`src/rtl/cache_fill_fsm_if.sv`:
```
// cache_fill_fsm_if
//   Bundles the miss handshake, the memory read/return signals and the
//   cache array write strobes used by the block-fill controller.
//   master : upstream/downstream side (drives miss and memory returns)
//   slave  : the fill controller itself
//   Signals:
//     miss_detected     miss on the current access
//     miss_address      byte address of the missing access
//     memory_data_valid one returned memory word this cycle
//     fsm_busy          fill in progress (pipeline stall)
//     mem_read          memory read request this cycle
//     memory_address    byte address of the requested word
//     write_data_array  write the returned word into the data array
//     word_index        word slot within the block for that write
//     write_tag_array   write tag and valid bit for the filled block
interface cache_fill_fsm_if #(
  parameter int ADDR_W = 16,
  parameter int IDX_W  = 3
);
  logic              miss_detected;
  logic [ADDR_W-1:0] miss_address;
  logic              memory_data_valid;
  logic              fsm_busy;
  logic              mem_read;
  logic [ADDR_W-1:0] memory_address;
  logic              write_data_array;
  logic [IDX_W-1:0]  word_index;
  logic              write_tag_array;

  modport master (
    output miss_detected,
    output miss_address,
    output memory_data_valid,
    input  fsm_busy,
    input  mem_read,
    input  memory_address,
    input  write_data_array,
    input  word_index,
    input  write_tag_array
  );

  modport slave (
    input  miss_detected,
    input  miss_address,
    input  memory_data_valid,
    output fsm_busy,
    output mem_read,
    output memory_address,
    output write_data_array,
    output word_index,
    output write_tag_array
  );
endinterface

```
`src/rtl/cache_fill_fsm.sv`:
```
// cache_fill_fsm
//   Miss handler for a direct-mapped cache with 2-byte words. On a miss it
//   latches the block base, issues one memory read per word of the block,
//   counts returning words and steers each into its data-array slot, and
//   writes the tag together with the last word.
//   Ports:
//     clk  system clock, rising edge
//     rst  asynchronous active-high reset
//     bus  cache_fill_fsm_if.slave (miss inputs, memory returns, strobes)
//   Outputs are decoded from registered state; the data/tag write strobes
//   additionally follow memory_data_valid in the same cycle. Nothing depends
//   combinationally on miss_detected or miss_address.
module cache_fill_fsm #(
  parameter int WORDS_PER_BLOCK = 8,
  parameter int ADDR_W          = 16
) (
  input logic             clk,
  input logic             rst,
  cache_fill_fsm_if.slave bus
);

  localparam int IDX_W  = $clog2(WORDS_PER_BLOCK);
  localparam int OFF_W  = IDX_W + 1;          // word index plus byte-in-word bit
  localparam int CNT_W  = IDX_W + 1;          // issue count must reach WORDS_PER_BLOCK
  localparam int BASE_W = ADDR_W - OFF_W;

  localparam logic [CNT_W-1:0] ISSUE_DONE = CNT_W'(WORDS_PER_BLOCK);
  localparam logic [IDX_W-1:0] LAST_IDX   = IDX_W'(WORDS_PER_BLOCK - 1);

  typedef enum logic [1:0] {
    IDLE = 2'b00,
    FILL = 2'b01
  } state_t;

  state_t            state_reg;
  logic [BASE_W-1:0] base_reg;
  logic [CNT_W-1:0]  issue_cnt_reg;
  logic [IDX_W-1:0]  rcv_cnt_reg;

  logic in_fill;
  logic issuing;
  logic word_take;

  assign in_fill   = (state_reg == FILL);
  assign issuing   = in_fill && (issue_cnt_reg != ISSUE_DONE);
  assign word_take = in_fill && bus.memory_data_valid;

  always_ff @(posedge clk or posedge rst) begin
    if (rst) begin
      state_reg     <= IDLE;
      base_reg      <= '0;
      issue_cnt_reg <= '0;
      rcv_cnt_reg   <= '0;
    end else begin
      case (state_reg)
        IDLE: begin
          if (bus.miss_detected) begin
            base_reg      <= bus.miss_address[ADDR_W-1:OFF_W];
            issue_cnt_reg <= '0;
            rcv_cnt_reg   <= '0;
            state_reg     <= FILL;
          end
        end
        FILL: begin
          // Issue side runs freely and parks at WORDS_PER_BLOCK.
          if (issuing)
            issue_cnt_reg <= issue_cnt_reg + 1'b1;
          // Receive side advances only on valid pulses, so return gaps are fine.
          if (bus.memory_data_valid) begin
            rcv_cnt_reg <= rcv_cnt_reg + 1'b1;
            if (rcv_cnt_reg == LAST_IDX)
              state_reg <= IDLE;
          end
        end
        default: state_reg <= IDLE;  // unused encodings recover to IDLE
      endcase
    end
  end

  assign bus.fsm_busy         = in_fill;
  assign bus.mem_read         = issuing;
  // Once issuing is done, issue_cnt_reg[IDX_W-1:0] wraps to 0, giving the base.
  assign bus.memory_address   = in_fill ? {base_reg, issue_cnt_reg[IDX_W-1:0], 1'b0} : '0;
  assign bus.write_data_array = word_take;
  assign bus.word_index       = word_take ? rcv_cnt_reg : '0;
  assign bus.write_tag_array  = word_take && (rcv_cnt_reg == LAST_IDX);

endmodule
```
`src/flat_wrapper.sv`:
```
// flat-port wrapper written by rule: the top's interface ports become plain ports
module cache_fill_fsm_flat 
#(
  parameter int WORDS_PER_BLOCK = 8,
  parameter int ADDR_W          = 16
)
  (clk, rst, bus_miss_detected, bus_miss_address, bus_memory_data_valid, bus_fsm_busy, bus_mem_read, bus_memory_address, bus_write_data_array, bus_word_index, bus_write_tag_array);
  cache_fill_fsm_if #(.ADDR_W(ADDR_W)) bus_i ();
  input logic clk;
  input logic rst;
  input wire logic [$bits(bus_i.miss_detected)-1:0] bus_miss_detected;
  input wire logic [$bits(bus_i.miss_address)-1:0] bus_miss_address;
  input wire logic [$bits(bus_i.memory_data_valid)-1:0] bus_memory_data_valid;
  output wire logic [$bits(bus_i.fsm_busy)-1:0] bus_fsm_busy;
  output wire logic [$bits(bus_i.mem_read)-1:0] bus_mem_read;
  output wire logic [$bits(bus_i.memory_address)-1:0] bus_memory_address;
  output wire logic [$bits(bus_i.write_data_array)-1:0] bus_write_data_array;
  output wire logic [$bits(bus_i.word_index)-1:0] bus_word_index;
  output wire logic [$bits(bus_i.write_tag_array)-1:0] bus_write_tag_array;
  assign bus_i.miss_detected = bus_miss_detected;
  assign bus_i.miss_address = bus_miss_address;
  assign bus_i.memory_data_valid = bus_memory_data_valid;
  assign bus_fsm_busy = bus_i.fsm_busy;
  assign bus_mem_read = bus_i.mem_read;
  assign bus_memory_address = bus_i.memory_address;
  assign bus_write_data_array = bus_i.write_data_array;
  assign bus_word_index = bus_i.word_index;
  assign bus_write_tag_array = bus_i.write_tag_array;
  cache_fill_fsm #(.WORDS_PER_BLOCK(WORDS_PER_BLOCK), .ADDR_W(ADDR_W)) u_core (.clk(clk), .rst(rst), .bus(bus_i));
endmodule
```
`config.mk`:
```
export PLATFORM = asap7
export DESIGN_NAME = cache_fill_fsm_flat
export DESIGN_NICKNAME = d
export VERILOG_FILES = /design/src/rtl/cache_fill_fsm_if.sv /design/src/rtl/cache_fill_fsm.sv /design/src/flat_wrapper.sv
export SDC_FILE = /design/constraint.sdc
export NUM_CORES = 1
export LEC_CHECK = 0
export ABC_AREA = 0
export BUFFER_PORTS_ARGS = -buffer_cell BUFx4_ASAP7_75t_R
export CORE_MARGIN = 2
export CORE_UTILIZATION = 52
export CORNER = TC
export DETAILED_ROUTE_END_ITERATION = 6
export HOLD_SLACK_MARGIN = 2.0
export PLACE_DENSITY_LB_ADDON = 0.08
export SYNTH_ARGS = -nofsm -noshare
export SYNTH_HDL_FRONTEND = slang
export SYNTH_SLANG_ARGS = --single-unit
```
`constraint.sdc`:
```
# times in ps, capacitances in fF
create_clock -name clk -period 281 [get_ports clk]
set_input_delay 14.05 -clock clk [delete_from_list [all_inputs] [get_ports clk]]
set_output_delay 14.05 -clock clk [all_outputs]
set_load 2 [all_outputs]
```
-- After elaboration in Yosys (flattened, before gate mapping)
Cells that the tools add are included.
- equality and inequality tests: 7
- muxes and demuxes: 12
- add/subtract/negate cells: 2
- reductions and logical operators: 9
- operator list (cell ; number):
    16-bit two-way mux ; 1
    3-bit two-way mux ; 3
    3-bit AND reduction ; 3
    4-bit two-way mux ; 2
    2-bit != test, second input constant ; 4
    4-bit case mux with 2 select lines ; 1
    2-bit two-way mux ; 3
    3-bit case mux with 2 select lines ; 1
    4-bit by 1-bit adder with 4-bit output, second input constant ; 1
    4-bit != test, second input constant ; 1
    2-bit case mux with 2 select lines ; 1
    3-bit by 1-bit adder with 3-bit output, second input constant ; 1
    3-bit equality test, second input constant ; 1
    1-bit logical AND ; 3
    2-bit by 1-bit equality test with 1-bit output, second input constant ; 1
    2-bit zero test ; 1
    2-bit AND reduction ; 1
    2-bit nonzero test ; 1
- register bits: 21
- input bits: 20
- output and inout bits: 23

-- Longest topological paths before layout
- word-level depth: 4
- depth in mapped cells: 5
- gate-level depth less buffers: 3

-- Least setup slack after synthesis
OpenSTA, ideal clock, no wires.
- path kind: reg2reg
- start: register u_core.state_reg[0]
- end: register u_core.base_reg[0]
- setup slack: 103.8 ps
- setup time: 18.8 ps
- buffers on the path: 2
- data required time: 262.2 ps
- data arrival time: 158.4 ps
- clock period less this slack: 177.2 ps
- cell stages (with the launch flop): 5
- cells stage by stage: DFFASRHQNx1 -> BUFx3 -> NAND2x2 -> BUFx3 -> OA21x2
- cells in the longest elaborated chain, start to end: 2
- ends and longest elaborated chain (what ; RTL line ; source):
    start: declaration ; cache_fill_fsm.sv:35 ; state_t state_reg;
    start signal: assignment ; cache_fill_fsm.sv:50 ; state_reg <= IDLE;
    start signal: assignment ; cache_fill_fsm.sv:61 ; state_reg <= FILL;
    start signal: assignment ; cache_fill_fsm.sv:72 ; state_reg <= IDLE;
    2-bit zero test ; cache_fill_fsm.sv:55 ; case (state_reg)
    2-bit AND reduction (no line) ; - ;
    end signal: assignment ; cache_fill_fsm.sv:58 ; base_reg <= bus.miss_address[ADDR_W-1:OFF_W];
    end: declaration ; cache_fill_fsm.sv:36 ; logic [BASE_W-1:0] base_reg;
Every way passes these cells.
A chain may end at the register's enable or synchronous reset.

-- Worst setup path after layout
- start: register u_core.state_reg[0]
- end: output bus_memory_address[5]
- cells in the longest elaborated chain, start to end: 2
- ends and longest elaborated chain (what ; RTL line ; source):
    2-bit by 1-bit equality test with 1-bit output ; cache_fill_fsm.sv:44 ; assign in_fill = (state_reg == FILL);
    16-bit two-way mux ; cache_fill_fsm.sv:83 ; assign bus.memory_address = in_fill ? {base_reg, issue_cnt_reg[IDX_W-1:0], 1'b0} : '0;
    end: declaration ; flat_wrapper.sv:16 ; output wire logic [$bits(bus_i.memory_address)-1:0] bus_memory_address;
Every way passes these cells.

==> results.json <==
{
  "outcome": "finished, final reports clean",
  "finalWirelength_um": 325,
  "grt-ovfl-total": 0,
  "cts_buffer_depth": 2,
  "slowest_stage": "DFFASRHQNx1",
  "relSlewSlack_pct": 47.20,
  "crit_type": "flop to output port",
  "crit_path_start_kind": "flop",
  "tns_ps": 0,
  "clock_skew_ps": 3.981,
  "drv_slew": 0,
  "fin_area_um2": 22.53,
  "initial_core_util_pct": 54.76,
  "grt_pass1_vias": 1124,
  "dpl-instance-area_um2": 21.36,
  "fillers": 163,
  "area_growth_pct": 36.97,
  "endpoint_kind": "output port",
  "ys_warn_count": 1,
  "firstDrtPassIters": 2,
  "dpl.cell_count": 203,
  "coreArea_um2": 30.03,
  "critPathMaxStageDelay_ps": 82,
  "hold_path_depth": 3,
  "vias": 1198,
  "crit_family": "flip-flops",
  "synth_top_cell_area_share_pct": 46.10,
  "synth.area.top_cells": "DFFASRHQNx1 46%, NOR2x1 10%, OA21x2 8.1%",
  "numCtsBuffers": 3,
  "multiInputGateArea_um2": 7.305,
  "hpwl_um": 250,
  "rsz0062_at_grt": "false",
  "crit_fanout": 14,
  "place.gp.congestion": 0.5156,
  "synth.avg_cell_area_um2": 0.1418,
  "fin_ws_ps": 40.98,
  "utilization_pct": 75.00,
  "r2r_cells": 2,
  "dr.first_iter.drc_count": 35,
  "drive_gt1_share_pct": 43.02,
  "die_width_um": 9.623,
  "clk_pin_slew_worst_paths_ps": 33,
  "ff_latch_area_um2": 7.582,
  "synth_flop_cell": "DFFASRHQNx1",
  "io_buffers": 37,
  "worstPathRequired_ps": 267,
  "dieArea_um2": 92.60,
  "fin_crit_sh_pct": 85.42,
  "layout.nets": 201,
  "finalHoldViolCount": 0,
  "powerDensity_nw_per_um2": 23830,
  "row_count": 20,
  "ys_async_sr_fraction_pct": 100.0,
  "dp_worst_setup_slack_ps": 79.10,
  "io_pins": 43,
  "synth_cell_types": 25,
  "cp_cell_sequence": "BUFx3 -> NOR2x1 -> BUFx4",
  "worst-path-stages": 3,
  "finalCriticalPeriod_ps": 240.0,
  "cp_num_buf_inv": 2,
  "antenna_left": 0,
  "htreeDepth": 1,
  "grt_use_total_pct": 4.466,
  "leakagePower_uw": 0.01615,
  "fmax_mhz": 4166,
  "wl_per_cell_um": 1.484,
  "netlist.top_cell.by_area": "DFFASRHQNx1",
  "worstSkewPairLatency_ps": 46,
  "num_antenna_cells": 0,
  "hp-class": "primary input to flop",
  "vias_per_cell": 5.470,
  "setup_viol": 0,
  "ys_seq_area_share_pct": 46.10,
  "critical_path_arrival_ps": 226,
  "cts_sinks": 20,
  "tightest_slew_ps": 169.0,
  "vdd_drop_max_mv": 14.55,
  "largest_register_ffs": 12,
  "root_buffer": "BUFx2",
  "grt_start_max_net_pins": 25,
  "synth_cells": 116,
  "grt_pass1_wl_um": 538,
  "cts_tree": "done",
  "syn_area_um2": 16.45,
  "die_h_um": 9.623,
  "synth_seq_cells": 20,
  "finalNonFillerCells": 219,
  "drv_cap": 0,
  "drc": 0
}
-- through the flow --
| stage | total power (µW) | hold WS, ps |
|---|---|---|
| final | 536.7 | 8.700 |
| after global routing | 561.3 | 4.478 |
| after CTS | 543.0 | 8.307 |
| after detailed placement | 505.3 | 48.84 |
| after global placement | 501.8 | 48.67 |
| after floorplan | 408.8 | 24.42 |
-- path summary, 6_finish.rpt --
kind / slack (ps) / startpoint / to
worst max register to register: 72 / u_core.state_reg[0]$_DFFE_PP0P_ / u_core.base_reg[6]$_DFFE_PP0P_
min in group asynchronous: 12 / rst / u_core.base_reg[10]$_DFFE_PP0P_
max in group asynchronous: 239 / rst / u_core.issue_cnt_reg[2]$_DFFE_PP0P_
worst min-delay path: 9 / bus_miss_address[9] / u_core.base_reg[5]$_DFFE_PP0P_
worst max-delay path: 41 / u_core.state_reg[0]$_DFFE_PP0P_ / bus_memory_address[5]
worst min register to register: 70 / u_core.base_reg[0]$_DFFE_PP0P_ / u_core.base_reg[0]$_DFFE_PP0P_
-- cell type report --
class                   instances  share of cell area, %
inverters                       9                  1.942
tie cells                      21                  4.078
multi-input cells              74                  32.43
repair buffers                 52                  21.75
flip-flops and latches         20                  33.66
well taps                      40                  5.178
clock buffers                   3                 0.9709
-- kinds of logic (layout without fill, tap and decap cells) --
family / count (synthesis) / count (layout) / synth area share (%)
simple gates: 47 / 47 / 25.53
other cells: 2 / 21 / 0.5319
xor+xnor: 3 / 3 / 3.014
flops: 20 / 20 / 46.10
buf+inv: 20 / 64 / 8.954
compound gates: 24 / 24 / 15.87
-- cell usage in the layout (no fill, tap or decap), drive strengths merged --
master	instances
AO21	4
AO31	1
OR4	1
AND2	2
AND4	1
AO32	3
OA21	13
OR3	3
AND3	5
OAI21	2
OA211	1
INV	9
TIEHI	20
XNOR2	3
TIELO	1
BUF	55
DFFASRHQN	20
NOR2	19
NAND2	16
-- worst reg2reg max path: stages, from the launching register on --
cell	delay, ps
DFFASRHQNx1	83
NAND2x2	66
OA21x2	45
-- cells in the mapped netlist (2+ instances only) --
cell type / count
DFFASRHQNx1: 20
NOR2x1: 19
NAND2x1: 15
OA21x2: 13
INVx1: 7
BUFx3: 6
AND3x1: 5
AO21x1: 4
AO32x1: 3
BUFx2: 3
OR3x1: 3
AND2x2: 2
BUFx6f: 2
OAI21x1: 2
XNOR2x2: 2
-- where the power goes --
part	internal (µW)	leakage [µW]	switching (µW)
registers	146	0.00376	46.0
clock network	11.2	0.000205	24.5
logic	178	0.0122	131
total	335	0.0161	202
-- layer usage --
layer	GRT usage, %	vias to the layer above	wire length (µm)
M6	0	0	0
M4	2.700	23	38
M7	0	-	0
M2	9.264	627	119
M5	1.459	0	15
M3	8.489	74	151
M1	-	474	-
-- timing repair --
action / CTS / global route
resized for setup: 0 / 0
setup buffers: 0 / 0
hold endpoints to repair: 14 / 0
hold buffers: 13 / 0
Power figures use the tool's default switching activity.
